## src/rtl/seg_pkg.sv

```systemverilog
// Shared constants and types for the 7-segment scan controller.
package seg_pkg;

  // Register map
  localparam logic ADDR_VALUE = 1'b0;
  localparam logic ADDR_CTRL  = 1'b1;

  // CTRL bit positions
  localparam int unsigned CTRL_EN_BIT   = 0;
  localparam int unsigned CTRL_LZB_BIT  = 1;
  localparam int unsigned CTRL_MASK_LSB = 2;
  localparam int unsigned CTRL_MASK_MSB = 5;

  // Enabled, leading-zero blank off, all four digits shown
  localparam logic [5:0] CTRL_RESET = 6'b111101;

  localparam logic [6:0] BLANK_SEG = 7'b0000000;

  // Scan FSM state encoding
  typedef logic [1:0] seg_state_t;
  localparam seg_state_t IDLE = 2'd0;
  localparam seg_state_t SHOW = 2'd1;
  localparam seg_state_t GAP  = 2'd2;

  typedef struct packed {
    logic [3:0] mask;
    logic       lzb;
    logic       enable;
  } seg_ctrl_t;

  // True when nibbles idx..3 of value are all zero; digit 0 never qualifies.
  function automatic logic lead_zero(input logic [15:0] value, input logic [1:0] idx);
    logic z;
    z = 1'b0;
    case (idx)
      2'd3:    z = (value[15:12] == 4'h0);
      2'd2:    z = (value[15:8] == 8'h00);
      2'd1:    z = (value[15:4] == 12'h000);
      default: z = 1'b0;
    endcase
    return z;
  endfunction

  // Digit index to active-high one-hot select; index 3 is the leftmost digit.
  function automatic logic [3:0] digit_onehot(input logic [1:0] idx);
    logic [3:0] oh;
    oh = 4'b0000;
    case (idx)
      2'd0:    oh = 4'b0001;
      2'd1:    oh = 4'b0010;
      2'd2:    oh = 4'b0100;
      default: oh = 4'b1000;
    endcase
    return oh;
  endfunction

endpackage

```

## src/rtl/seg_scan_ctrl_if.sv

```systemverilog
// CPU store-path write bus into the scan controller registers.
interface seg_scan_ctrl_if;
  logic        wr_en;
  logic        wr_addr;
  logic [15:0] wr_data;

  modport master (output wr_en, output wr_addr, output wr_data);
  modport slave  (input wr_en, input wr_addr, input wr_data);
endinterface

```

## src/rtl/hex2seg.sv

```systemverilog
// Hex nibble to active-high 7-segment pattern, bit order {g,f,e,d,c,b,a}.
module hex2seg (
  input  logic [3:0] hex,
  output logic [6:0] seg
);

  // Pure lookup of the segment pattern
  always_comb begin
    seg = 7'h00;
    case (hex)
      4'h0:    seg = 7'h3F;
      4'h1:    seg = 7'h06;
      4'h2:    seg = 7'h5B;
      4'h3:    seg = 7'h4F;
      4'h4:    seg = 7'h66;
      4'h5:    seg = 7'h6D;
      4'h6:    seg = 7'h7D;
      4'h7:    seg = 7'h07;
      4'h8:    seg = 7'h7F;
      4'h9:    seg = 7'h6F;
      4'hA:    seg = 7'h77;
      4'hB:    seg = 7'h7C;
      4'hC:    seg = 7'h39;
      4'hD:    seg = 7'h5E;
      4'hE:    seg = 7'h79;
      default: seg = 7'h71;
    endcase
  end

endmodule

```

## src/rtl/seg_scan_ctrl.sv

```systemverilog
// Frame-synchronised 4-digit 7-segment scan controller with anti-ghosting blank gap.
module seg_scan_ctrl
  import seg_pkg::*;
#(
  parameter int unsigned CLK_HZ       = 100_000_000,
  parameter int unsigned SCAN_HZ      = 1000,
  parameter int unsigned BLANK_CYCLES = 16
) (
  input  logic           clk,
  input  logic           rst_n,
  seg_scan_ctrl_if.slave bus,
  output logic [3:0]     sel,
  output logic [6:0]     leds,
  output logic           frame_tick
);

  localparam int unsigned DIV   = CLK_HZ / SCAN_HZ;
  localparam int unsigned CNT_W = (DIV > 1) ? $clog2(DIV) : 1;
  localparam logic [CNT_W-1:0] SHOW_LAST = CNT_W'(DIV - BLANK_CYCLES - 1);
  localparam logic [CNT_W-1:0] SLOT_LAST = CNT_W'(DIV - 1);

  if (BLANK_CYCLES < 1 || BLANK_CYCLES >= DIV) begin : gen_param_check
    $error("seg_scan_ctrl: BLANK_CYCLES must satisfy 1 <= BLANK_CYCLES < DIV");
  end

  seg_ctrl_t        ctrl_q, ctrl_d;
  logic [15:0]      value_q, value_d;
  logic [15:0]      shadow_q, shadow_d;
  logic             pending_q, pending_d;
  seg_state_t       state_q, state_d;
  logic [CNT_W-1:0] cnt_q, cnt_d;
  logic [1:0]       idx_q, idx_d;
  logic             wrap_q, wrap_d;
  logic [3:0]       sel_q, sel_d;
  logic [6:0]       leds_q, leds_d;
  logic             frame_tick_q;

  logic             value_wr, ctrl_wr, load_shadow;
  logic [3:0]       nibble;
  logic [6:0]       seg_pat;
  logic             digit_on;

  // Upper write-data bits have no CTRL meaning
  logic             unused_wr_data;
  assign unused_wr_data = ^bus.wr_data[15:6];

  // Register write decode; CTRL takes effect on the cycle after the strobe
  always_comb begin
    value_wr = bus.wr_en && (bus.wr_addr == ADDR_VALUE);
    ctrl_wr  = bus.wr_en && (bus.wr_addr == ADDR_CTRL);
    value_d  = value_wr ? bus.wr_data : value_q;
    ctrl_d   = ctrl_q;
    if (ctrl_wr) begin
      ctrl_d.mask   = bus.wr_data[CTRL_MASK_MSB:CTRL_MASK_LSB];
      ctrl_d.lzb    = bus.wr_data[CTRL_LZB_BIT];
      ctrl_d.enable = bus.wr_data[CTRL_EN_BIT];
    end
  end

  // Slot scheduler: SHOW for DIV-BLANK_CYCLES cycles, GAP for BLANK_CYCLES, digit 3 first
  always_comb begin
    state_d     = state_q;
    cnt_d       = cnt_q;
    idx_d       = idx_q;
    wrap_d      = 1'b0;
    load_shadow = 1'b0;
    if (!ctrl_q.enable) begin
      state_d = IDLE;
      cnt_d   = '0;
      idx_d   = 2'd0;
    end else begin
      case (state_q)
        IDLE: begin
          state_d     = SHOW;
          cnt_d       = '0;
          idx_d       = 2'd3;
          load_shadow = 1'b1;
        end
        SHOW: begin
          cnt_d = cnt_q + 1'b1;
          if (cnt_q == SHOW_LAST) begin
            state_d = GAP;
          end
        end
        GAP: begin
          if (cnt_q == SLOT_LAST) begin
            state_d = SHOW;
            cnt_d   = '0;
            idx_d   = idx_q - 2'd1;
            if (idx_q == 2'd0) begin
              wrap_d      = 1'b1;
              // A write landing on the wrap cycle is picked up via value_d
              load_shadow = pending_q || value_wr;
            end
          end else begin
            cnt_d = cnt_q + 1'b1;
          end
        end
        default: begin
          state_d = IDLE;
          cnt_d   = '0;
          idx_d   = 2'd0;
        end
      endcase
    end
  end

  // Shadow only updates at a frame boundary so a frame never tears
  always_comb begin
    shadow_d  = shadow_q;
    pending_d = pending_q;
    if (value_wr) begin
      pending_d = 1'b1;
    end
    if (load_shadow) begin
      shadow_d  = value_d;
      pending_d = 1'b0;
    end
  end

  // Select the nibble of the current digit for the shared decoder
  always_comb begin
    nibble = 4'h0;
    case (idx_q)
      2'd0:    nibble = shadow_q[3:0];
      2'd1:    nibble = shadow_q[7:4];
      2'd2:    nibble = shadow_q[11:8];
      default: nibble = shadow_q[15:12];
    endcase
  end

  hex2seg u_hex2seg (
    .hex (nibble),
    .seg (seg_pat)
  );

  // Suppressed digits keep their slot timing but stay dark
  always_comb begin
    digit_on = (state_q == SHOW) && ctrl_q.mask[idx_q] &&
               !(ctrl_q.lzb && lead_zero(shadow_q, idx_q));
    sel_d    = digit_on ? digit_onehot(idx_q) : 4'b0000;
    leds_d   = digit_on ? seg_pat : BLANK_SEG;
  end

  // All state and registered outputs
  always_ff @(posedge clk or negedge rst_n) begin
    if (!rst_n) begin
      ctrl_q       <= seg_ctrl_t'(CTRL_RESET);
      value_q      <= 16'h0000;
      shadow_q     <= 16'h0000;
      pending_q    <= 1'b0;
      state_q      <= IDLE;
      cnt_q        <= '0;
      idx_q        <= 2'd0;
      wrap_q       <= 1'b0;
      sel_q        <= 4'b0000;
      leds_q       <= BLANK_SEG;
      frame_tick_q <= 1'b0;
    end else begin
      ctrl_q       <= ctrl_d;
      value_q      <= value_d;
      shadow_q     <= shadow_d;
      pending_q    <= pending_d;
      state_q      <= state_d;
      cnt_q        <= cnt_d;
      idx_q        <= idx_d;
      wrap_q       <= wrap_d;
      sel_q        <= sel_d;
      leds_q       <= leds_d;
      // Lines up with the first lit cycle of digit 3 in the new frame
      frame_tick_q <= wrap_q;
    end
  end

  assign sel        = sel_q;
  assign leds       = leds_q;
  assign frame_tick = frame_tick_q;

endmodule

```

## src/flat_wrapper.sv

```systemverilog
// flat-port wrapper written by rule: the top's interface ports become plain ports
module seg_scan_ctrl_flat import seg_pkg::*;
#(
  parameter int unsigned CLK_HZ       = 100_000_000,
  parameter int unsigned SCAN_HZ      = 1000,
  parameter int unsigned BLANK_CYCLES = 16
)
  (clk, rst_n, sel, leds, frame_tick, bus_wr_en, bus_wr_addr, bus_wr_data);
  seg_scan_ctrl_if bus_i ();
  input  logic clk;
  input  logic rst_n;
  output logic [3:0] sel;
  output logic [6:0] leds;
  output logic frame_tick;
  input wire logic [$bits(bus_i.wr_en)-1:0] bus_wr_en;
  input wire logic [$bits(bus_i.wr_addr)-1:0] bus_wr_addr;
  input wire logic [$bits(bus_i.wr_data)-1:0] bus_wr_data;
  assign bus_i.wr_en = bus_wr_en;
  assign bus_i.wr_addr = bus_wr_addr;
  assign bus_i.wr_data = bus_wr_data;
  seg_scan_ctrl #(.CLK_HZ(CLK_HZ), .SCAN_HZ(SCAN_HZ), .BLANK_CYCLES(BLANK_CYCLES)) u_core (.clk(clk), .rst_n(rst_n), .bus(bus_i), .sel(sel), .leds(leds), .frame_tick(frame_tick));
endmodule
```

## config.mk

```make
export PLATFORM = asap7
export DESIGN_NAME = seg_scan_ctrl_flat
export DESIGN_NICKNAME = d
export VERILOG_FILES = /design/src/rtl/seg_pkg.sv /design/src/rtl/seg_scan_ctrl_if.sv /design/src/rtl/hex2seg.sv /design/src/rtl/seg_scan_ctrl.sv /design/src/flat_wrapper.sv
export SDC_FILE = /design/constraint.sdc
export NUM_CORES = 1
export LEC_CHECK = 0
export CELL_PAD_IN_SITES_DETAIL_PLACEMENT = 0
export CELL_PAD_IN_SITES_GLOBAL_PLACEMENT = 2
export CORE_MARGIN = 1
export CORE_UTILIZATION = 47
export CORNER = BC
export DETAILED_ROUTE_END_ITERATION = 10
export DONT_BUFFER_PORTS = 1
export PLACE_DENSITY_LB_ADDON = 0.2
export REMOVE_ABC_BUFFERS = 1
export SKIP_CTS_REPAIR_TIMING = 1
export SLEW_MARGIN = 15
export SYNTH_ARGS = -nofsm -noshare
export SYNTH_HDL_FRONTEND = slang
export SYNTH_SLANG_ARGS = --single-unit
```

## constraint.sdc

```tcl
# times in ps, capacitances in fF
create_clock -name clk -period 410 [get_ports clk]
set_clock_uncertainty 20 [all_clocks]
set_input_delay 82 -clock clk [delete_from_list [all_inputs] [get_ports clk]]
set_output_delay 82 -clock clk [all_outputs]
set_load 2 [all_outputs]
```

==> results.toml, run 1 <==
[run_status]
outcome = "finished clean"

[timing]
setup-tns-final_ps = 0
slew_headroom = 0.700
slew_violations = 0
hold_viol_final = 0
fmax_mhz = 3360
setup_violations = 0
finalCriticalPeriod_ps = 298
whs_ps = 0.0238
rsz0062_at_grt = "false"
tightest_slew_ps = 96.1
timing.final.crit_share = 0.727

[clock_network]
clock_sinks = 73
numCtsBuffers = 9
cts_tree = "built"
clock_path_buffers = 2
clk_pin_slew_ps = 18
cts_max_level = 3
clk_latency_ps = 47
clock-root-buffer = "BUFx4"

[die]
row_count = 39
die_w_um = 12.9
start_util = 0.488
die-area_um2 = 166
dieHeight_um = 12.9
io_pins = 32
core_area_um2 = 114

[power]
clkPwrFrac = 0.268
seqPwrFrac = 0.376
irDropWorstVdd_mv = 4.69
power_uw = 785
p_sw_frac = 0.337
p_leak_nw = 26.7
internal_power_uw = 520
pwr_density_cell_nw_per_um2 = 12700
switchingPower_uw = 264
combinationalPowerShare = 0.357

[placement]
portBuffers = 0
placedCellCount = 498
gp_congestion = 0.552
hpwlAfterDp_um = 662

[setup_path]
critPathKind = "flip-flop to flip-flop"
cpLargestDelayFamily = "simple AND/OR/NAND/NOR gates"
cp.arrival_ps = 311
r2r_slack_ps = 112
max_stage_delay_ps = 55
worstReg2RegEnd = "u_core.shadow_q[15]"
start_kind = "flip-flop"
crit_path_max_fanout = 21
r2r_cells = 6
crit_path_top_delay_cell = "DFFASRHQNx1"
critPathCaptureType = "flip-flop"
required_ps = 423
timing.rr.start = "u_core.cnt_q[0]"
critical_path_buf_inv_count = 1
crit_chain = "OR4x1, OR2x6, OR3x1, BUFx3, OAI21x1, AO21x2"

[cells_and_area]
num_antenna_cells = 0
layout.nets = 455
drive_gt1_frac = 0.282
multiInputGateArea_um2 = 24.2
final-seq-area_um2 = 27.7
fillerInstances = 625
final_cells = 518
syn_to_final_growth_pct = 11.5

[detailed_routing]
ant_nets = 0
drcViolationCount = 0
dr_total_vias = 3462
dr.pass1.iters = 3
wl_per_cell_um = 1.81
drt_iter0_drc = 77
drt_wl_total_um = 939
viasPerCell = 6.68

[logic_synthesis]
synth.area.top_cells = "DFFASRHQNx1, NAND2x1, OA211x2"
synth_cell_types = 32
synthMostInstantiatedCell = "DFFASRHQNx1"
synth_seq_area_share = 0.499
synth_async_sr_flop_share = 1.00
postSynthAreaPerCell_um2 = 0.152
syn_area_um2 = 55.5
ys.flop_type = "DFFASRHQNx1"
yosys.area.top_type_share = 0.499
yosys.area.top_type = "DFFASRHQNx1"
syn_inst = 364
ys_seq_elements = 73
yosysWarnings = 1
synth_common_cells = "DFFASRHQNx1, INVx1, NAND2x1"

[grt]
grt_pass1_vias = 3071
grt_remaining_overflow = 0
grt_max_degree = 74
track_usage = 0.0701
grt_pass1_wl_mm = 1.50

[hold_path]
hold_class = "primary input to async pin"

[flow_run]
maxCapViolCount = 0
[worst reg2reg max path, delay by kind of cell (launching register included)]
kind / cells / stage delay [ps]
buf+inv: 1 / 23
simple gates: 3 / 100
flops: 1 / 55
compound gates: 2 / 86
[routing by layer]
layer,GRT usage,vias to the layer above,wire (um)
M7,0,-,0
M6,0,0,0
M5,0.0250,0,26
M4,0.0230,24,81
M3,0.122,141,416
M2,0.179,1965,415
M1,-,1332,-
[worst max-delay path by stage]
stage	from	endpoint	slack [ps]	cells after the start
after global placement	u_core.cnt_q[0]	u_core.shadow_q[14]	124	6
final	u_core.cnt_q[0]	u_core.shadow_q[15]	112	6
after detailed placement	u_core.cnt_q[0]	u_core.shadow_q[12]	120	6
after global routing	u_core.cnt_q[0]	u_core.shadow_q[15]	103	6
after floorplan	u_core.idx_q[0]	u_core.shadow_q[10]	85	5
after CTS	u_core.cnt_q[0]	u_core.shadow_q[7]	115	6
[logic make-up (layout without fill, tap and decap cells)]
family | count (synthesis) | count (layout) | share of synthesized area
AO/OA/AOI/OAI | 103 | 103 | 0.226
other | 1 | 73 | 0.000788
AND/OR/NAND/NOR | 120 | 120 | 0.197
buffers and inverters | 62 | 66 | 0.0638
XOR/XNOR | 4 | 4 | 0.0116
adder cells (fa/ha/maj) | 1 | 1 | 0.00236
flip-flops | 73 | 73 | 0.499
[cell type report]
type,instances,share of cell area
Multi-Input combinational cell,228,0.392
Tap cell,78,0.0367
Tie cell,73,0.0516
Clock inverter,2,0.00306
Sequential cell,73,0.447
Timing Repair Buffer,9,0.0118
Clock buffer,14,0.0292
Inverter,41,0.0290
[sequential cells by signal, summed over array words and instances (netlist names)]
name               cells
u_core.sel             4
u_core.ctrl_q          6
u_core.value_q        16
u_core.cnt_q          17
u_core.state_q         2
u_core.frame_tick      1
u_core.shadow_q       16
u_core.idx_q           2
u_core.pending_q       1
u_core.wrap_q          1
u_core.leds            7
[power by group through the flow]
| stage | sequential (mW) | clock [mW] | combinational [mW] |
|---|---|---|---|
| 6_report | 0.295 | 0.210 | 0.280 |
| 5_1_grt | 0.297 | 0.221 | 0.293 |
| 3_5_place_dp | 0.301 | 0 | 0.277 |
| 3_3_place_gp | 0.301 | 0 | 0.275 |
| 2_1_floorplan | 0.300 | 0 | 0.249 |
| 4_1_cts | 0.295 | 0.212 | 0.278 |
[layout by cell type, fill, tap and decap left out, types with 2 or more instances in the layout]
| master | synthesis | final |
|---|---|---|
| AND2x2 | 14 | 14 |
| AND3x1 | 18 | 18 |
| AND4x1 | 4 | 4 |
| AO211x2 | 6 | 6 |
| AO21x1 | 14 | 14 |
| AO21x2 | 8 | 8 |
| AOI211x1 | 5 | 5 |
| AOI21x1 | 5 | 5 |
| BUFx12 | 0 | 2 |
| BUFx2 | 18 | 5 |
| BUFx3 | 0 | 5 |
| BUFx4 | 0 | 9 |
| BUFx8 | 0 | 2 |
| DFFASRHQNx1 | 73 | 73 |
| INVx1 | 41 | 41 |
| NAND2x1 | 41 | 41 |
| NOR2x1 | 3 | 3 |
| OA211x2 | 28 | 28 |
| OA21x2 | 26 | 26 |
| OA221x2 | 2 | 2 |
| OAI21x1 | 4 | 4 |
| OR2x2 | 8 | 8 |
| OR3x1 | 14 | 14 |
| OR4x1 | 14 | 14 |
| OR5x1 | 3 | 3 |
| TIEHIx1 | 1 | 73 |
| XOR2x2 | 3 | 3 |
[per-stage QoR]
| step | utilization | area, um^2 | setup slack [ps] |
|---|---|---|---|
| finish | 0.544 | 61.9 | 112 |
| global route | 0.544 | 61.9 | 103 |
| CTS | 0.542 | 61.6 | 115 |
| detailed placement | 0.524 | 59.6 | 120 |
| global placement | 0.524 | 59.6 | 124 |
| floorplan | - | 56.9 | 85.5 |
No activity file was read; power rests on OpenSTA's default activity.
==> inputs of run 2 (changes only) <==
--- a/config.mk
+++ b/config.mk
@@ -8,7 +8,7 @@
 export CELL_PAD_IN_SITES_DETAIL_PLACEMENT = 0
 export CELL_PAD_IN_SITES_GLOBAL_PLACEMENT = 2
 export CORE_MARGIN = 1
-export CORE_UTILIZATION = 47
+export CORE_UTILIZATION = 44
 export CORNER = BC
 export DETAILED_ROUTE_END_ITERATION = 10
 export DONT_BUFFER_PORTS = 1
==> constraint.sdc (replaced) <==
# times in ps, capacitances in fF
create_clock -name clk -period 295 [get_ports clk]
set_clock_uncertainty 20 [all_clocks]
set_input_delay 59 -clock clk [delete_from_list [all_inputs] [get_ports clk]]
set_output_delay 59 -clock clk [all_outputs]
set_load 2 [all_outputs]
==> results.toml, run 2 (synthesis gave the netlist of run 1 again) <==
[clock_network]
cts_max_level = 3
numCtsBuffers = 9
clock_path_buffers = 2
cts_tree = "built"
clk_pin_slew_ps = 16
clock-root-buffer = "BUFx4"
clock_sinks = 73
clk_latency_ps = 46

[placement]
hpwlAfterDp_um = 677
gp_congestion = 0.531
placedCellCount = 506
placed_cell_area_um2 = 60.1
portBuffers = 0

[detailed_routing]
drcViolationCount = 0
wl_per_cell_um = 1.80
dr.pass1.iters = 3
drt_iter0_drc = 75
drt_wl_total_um = 966
ant_nets = 0
dr_total_vias = 3542
viasPerCell = 6.58

[power]
clkPwrFrac = 0.228
pwr_density_cell_nw_per_um2 = 16700
p_sw_frac = 0.340
internal_power_uw = 696
switchingPower_uw = 359
irDropWorstVdd_mv = 6.10
combinationalPowerShare = 0.385
p_leak_nw = 27.5
seqPwrFrac = 0.388

[cells_and_area]
num_antenna_cells = 0
regMostFlops = "u_core.cnt_q"
final_util = 0.510
layout.nets = 474
drive_gt1_frac = 0.307
syn_to_final_growth_pct = 13.8
final_area_um2 = 63.1
fillerInstances = 662
final_cells = 538
final_cell_mix = "DFFASRHQNx1, TIEHIx1, INVx1, NAND2x1, OA211x2"
reg_top3 = "u_core.cnt_q (17), u_core.shadow_q (16), u_core.value_q (16)"
largest_reg_flops = 17

[hold_path]
hold_class = "primary input to flip-flop"
worstHoldEndpoint = "u_core.value_q[8]"
hold_path_depth = 3
worstHoldStart = "bus_wr_data[8]"

[run_status]
outcome = "finished clean"

[timing]
hold_viol_final = 0
tightest_slew_ps = 116
rsz0062_at_grt = "false"
slew_violations = 0
slew_headroom = 0.636
setup-tns-final_ps = 0
finalCriticalPeriod_ps = 266
timing.final.crit_share = 0.901
fmax_mhz = 3760
setup_violations = 0
whs_ps = 4.83

[die]
row_count = 41
core_area_um2 = 124
die-area_um2 = 175
io_pins = 32
start_util = 0.448
dieHeight_um = 13.2
die_w_um = 13.2

[grt]
grt_pass1_vias = 3193
grt_pass1_wl_mm = 1.58
track_usage = 0.0696
grt_max_degree = 74
grt_remaining_overflow = 0

[setup_path]
r2r_slack_ps = 29
worstReg2RegEnd = "u_core.cnt_q[13]"
required_ps = 318
critPathKind = "flip-flop to flip-flop"
start_kind = "flip-flop"
r2r_cells = 6
crit_path_max_fanout = 10
critPathCaptureType = "flip-flop"
timing.rr.start = "u_core.cnt_q[0]"
cp.arrival_ps = 288

[flow_run]
maxCapViolCount = 0
-- run 2: changes by cell type in the layout (fill, tap and decap cells not counted) --
cell / previous run / this run
BUFx12: 2 / 0
BUFx8: 2 / 4
BUFx6f: 0 / 1
INVx4: 1 / 0
BUFx2: 5 / 19
INVx5: 1 / 0
BUFx3: 5 / 8
-- run 2: worst max path at each step --
| stage | startpoint | to | slack, ps | depth (start not counted) |
|---|---|---|---|---|
| 2_1_floorplan | u_core.idx_q[0] | u_core.shadow_q[10] | -30 | 5 |
| 3_3_place_gp | u_core.cnt_q[0] | u_core.cnt_q[16] | 37 | 6 |
| 3_5_place_dp | u_core.cnt_q[0] | u_core.cnt_q[13] | 35 | 6 |
| 4_1_cts | u_core.cnt_q[0] | u_core.cnt_q[13] | 30 | 6 |
| 5_1_grt | u_core.cnt_q[0] | u_core.cnt_q[16] | 22 | 6 |
| 6_report | u_core.cnt_q[0] | u_core.cnt_q[13] | 29 | 6 |
-- run 2: metrics by stage --
stage                     setup slack (ps)  total power, mW
after floorplan                      -29.5            0.763
after global placement                36.9            0.807
after detailed placement              34.7            0.809
after CTS                             30.3             1.05
after global routing                  22.0             1.09
final                                 29.2             1.05
-- run 2: area by class of cell --
type                            instances  area (um^2)  area share
Sequential cell                        73         27.7       0.438
Multi-Input combinational cell        228         24.2       0.384
Tie cell                               73         3.19      0.0506
Tap cell                               82         2.39      0.0379
Timing Repair Buffer                   28         2.33      0.0370
Inverter                               41         1.79      0.0284
Clock buffer                           13         1.52      0.0240
-- run 2: layer usage --
metal	wire [um]	GRT usage	up-vias
M7	0	0	-
M6	0	0	0
M5	33	0.0298	0
M4	47	0.0198	28
M3	473	0.132	124
M2	412	0.164	2023
M1	-	-	1367
-- run 2: power by group through the flow --
stage	sequential (mW)	combinational [mW]	clock, mW
3_5_place_dp	0.417	0.392	0
2_1_floorplan	0.418	0.346	0
4_1_cts	0.410	0.393	0.245
3_3_place_gp	0.417	0.390	0
5_1_grt	0.413	0.427	0.254
6_report	0.409	0.406	0.240
-- run 2: worst max-delay path, cell delays in order (launching register included) --
cell and delay (ps):
DFFASRHQNx1 54, OR4x1 51, OR2x6 27, OR3x1 28, AO21x1 33, BUFx3 27
AND2x2 18
==> inputs of run 3 (changes only) <==
--- a/config.mk
+++ b/config.mk
@@ -8,7 +8,7 @@
 export CELL_PAD_IN_SITES_DETAIL_PLACEMENT = 0
 export CELL_PAD_IN_SITES_GLOBAL_PLACEMENT = 2
 export CORE_MARGIN = 1
-export CORE_UTILIZATION = 44
+export CORE_UTILIZATION = 35
 export CORNER = BC
 export DETAILED_ROUTE_END_ITERATION = 10
 export DONT_BUFFER_PORTS = 1
==> constraint.sdc (replaced) <==
# times in ps, capacitances in fF
create_clock -name clk -period 262 [get_ports clk]
set_clock_uncertainty 20 [all_clocks]
set_input_delay 52.4 -clock clk [delete_from_list [all_inputs] [get_ports clk]]
set_output_delay 52.4 -clock clk [all_outputs]
set_load 2 [all_outputs]
==> results.toml, run 3 (synthesis gave the netlist of run 1 again) <==
[cells_and_area]
layout.nets = 503
largest_reg_flops = 17
drive_gt1_frac = 0.351
num_antenna_cells = 0
syn_to_final_growth_pct = 18.8
regMostFlops = "u_core.cnt_q"
reg_top3 = "u_core.cnt_q (17), u_core.shadow_q (16), u_core.value_q (16)"
final_util = 0.424
final_cell_mix = "DFFASRHQNx1, TIEHIx1, INVx1, NAND2x1, BUFx2"
final_cells = 579

[timing]
fmax_mhz = 3990
slew_violations = 0
timing.final.crit_share = 0.956
finalCriticalPeriod_ps = 251
whs_ps = 3.78
setup_violations = 0
tightest_slew_ps = 90.4
slew_headroom = 0.718
hold_viol_final = 0
rsz0062_at_grt = "false"
setup-tns-final_ps = 0

[power]
irDropWorstVdd_mv = 3.85
power_mw = 1.24
pwr_density_cell_nw_per_um2 = 18900
p_leak_nw = 29.8

[setup_path]
crit_path_max_fanout = 19
crit_top_cell = "OR4x1"
required_ps = 276
critPathCaptureType = "flip-flop"
critPathKind = "flip-flop to flip-flop"
crit_path_top_delay_cell = "DFFASRHQNx1"
crit_chain = "OR4x1, OR4x1, OR3x1, BUFx3, OA211x2, AOI21x1"
critical_path_buf_inv_count = 1
start_kind = "flip-flop"
cpLargestDelayFamily = "simple AND/OR/NAND/NOR gates"
max_stage_delay_ps = 54
cp.arrival_ps = 264

[grt]
track_usage = 0.0622
grt_pass1_vias = 3234
grt_remaining_overflow = 0
grt_max_degree = 74
grt_pass1_wl_mm = 1.68

[detailed_routing]
dr.pass1.iters = 2
ant_nets = 0
drcViolationCount = 0
wl_per_cell_um = 1.81
drt_iter0_drc = 132
dr_total_vias = 3686
drt_wl_total_mm = 1.05
viasPerCell = 6.37

[die]
die_w_um = 14.6
start_util = 0.357
io_pins = 32
dieHeight_um = 14.6
die-area_um2 = 213
core_area_um2 = 156
row_count = 46

[flow_run]
maxCapViolCount = 0

[run_status]
outcome = "finished clean"

[clock_network]
clock_path_buffers = 2
clk_pin_slew_ps = 18
cts_max_level = 3
numCtsBuffers = 9
clk_latency_ps = 47
cts_tree = "built"
clock_sinks = 73
clock-root-buffer = "BUFx4"

[placement]
portBuffers = 0
placedCellCount = 524
hpwlAfterDp_um = 732
gp_congestion = 0.528

[hold_path]
hold_class = "primary input to async pin"
## run 3: cell types whose count changed in the layout (fill, tap and decap cells not counted)
| cell | before | now |
|---|---|---|
| BUFx8 | 4 | 2 |
| BUFx2 | 19 | 39 |
| BUFx12 | 0 | 2 |
| INVx3 | 0 | 2 |
| BUFx3 | 8 | 16 |
| INVx5 | 0 | 1 |
## run 3: path summary, 6_finish.rpt
| kind | from | to | slack, ps | cells after the start |
|---|---|---|---|---|
| setup reg to reg | u_core.cnt_q[9] | u_core.shadow_q[8] | 11 | 6 |
| max in group asynchronous | rst_n | u_core.ctrl_q[5] | 167 | 2 |
| setup / recovery | u_core.cnt_q[9] | u_core.shadow_q[8] | 11 | 6 |
| hold / removal | rst_n | u_core.cnt_q[12] | 4 | 2 |
| hold reg to reg | u_core.wrap_q | u_core.frame_tick | 11 | 1 |
| min in group clk | bus_wr_addr | u_core.ctrl_q[0] | 5 | 3 |
## run 3: final cells by class
class | count | area [um^2]
Sequential cell | 73 | 27.7
Inverter | 41 | 1.79
Timing Repair Buffer | 57 | 4.56
Fill cell | 817 | 89.7
Clock inverter | 3 | 0.248
Clock buffer | 12 | 1.56
Tap cell | 92 | 2.68
Tie cell | 73 | 3.19
Multi-Input combinational cell | 228 | 24.2
## run 3: metal layers
layer,global-route usage,vias up,wire [um]
M1,-,1427,-
M2,0.158,2128,486
M3,0.110,110,485
M4,0.0234,21,54
M5,0.0166,0,21
M6,0,0,0
M7,0,-,0
## run 3: power breakdown
part	switching [mW]	internal, mW	total (mW)
Sequential	0.0423	0.416	0.458
Clock	0.152	0.157	0.309
Combinational	0.233	0.244	0.477
## run 3: through the flow
step / cell area, um^2 / setup slack [ps]
final: 65.9 / 11.4
after global routing: 65.9 / 4.98
after CTS: 62.9 / 14.7
after detailed placement: 61.1 / 18.0
after global placement: 61.1 / 20.8
after floorplan: 56.9 / -62.5
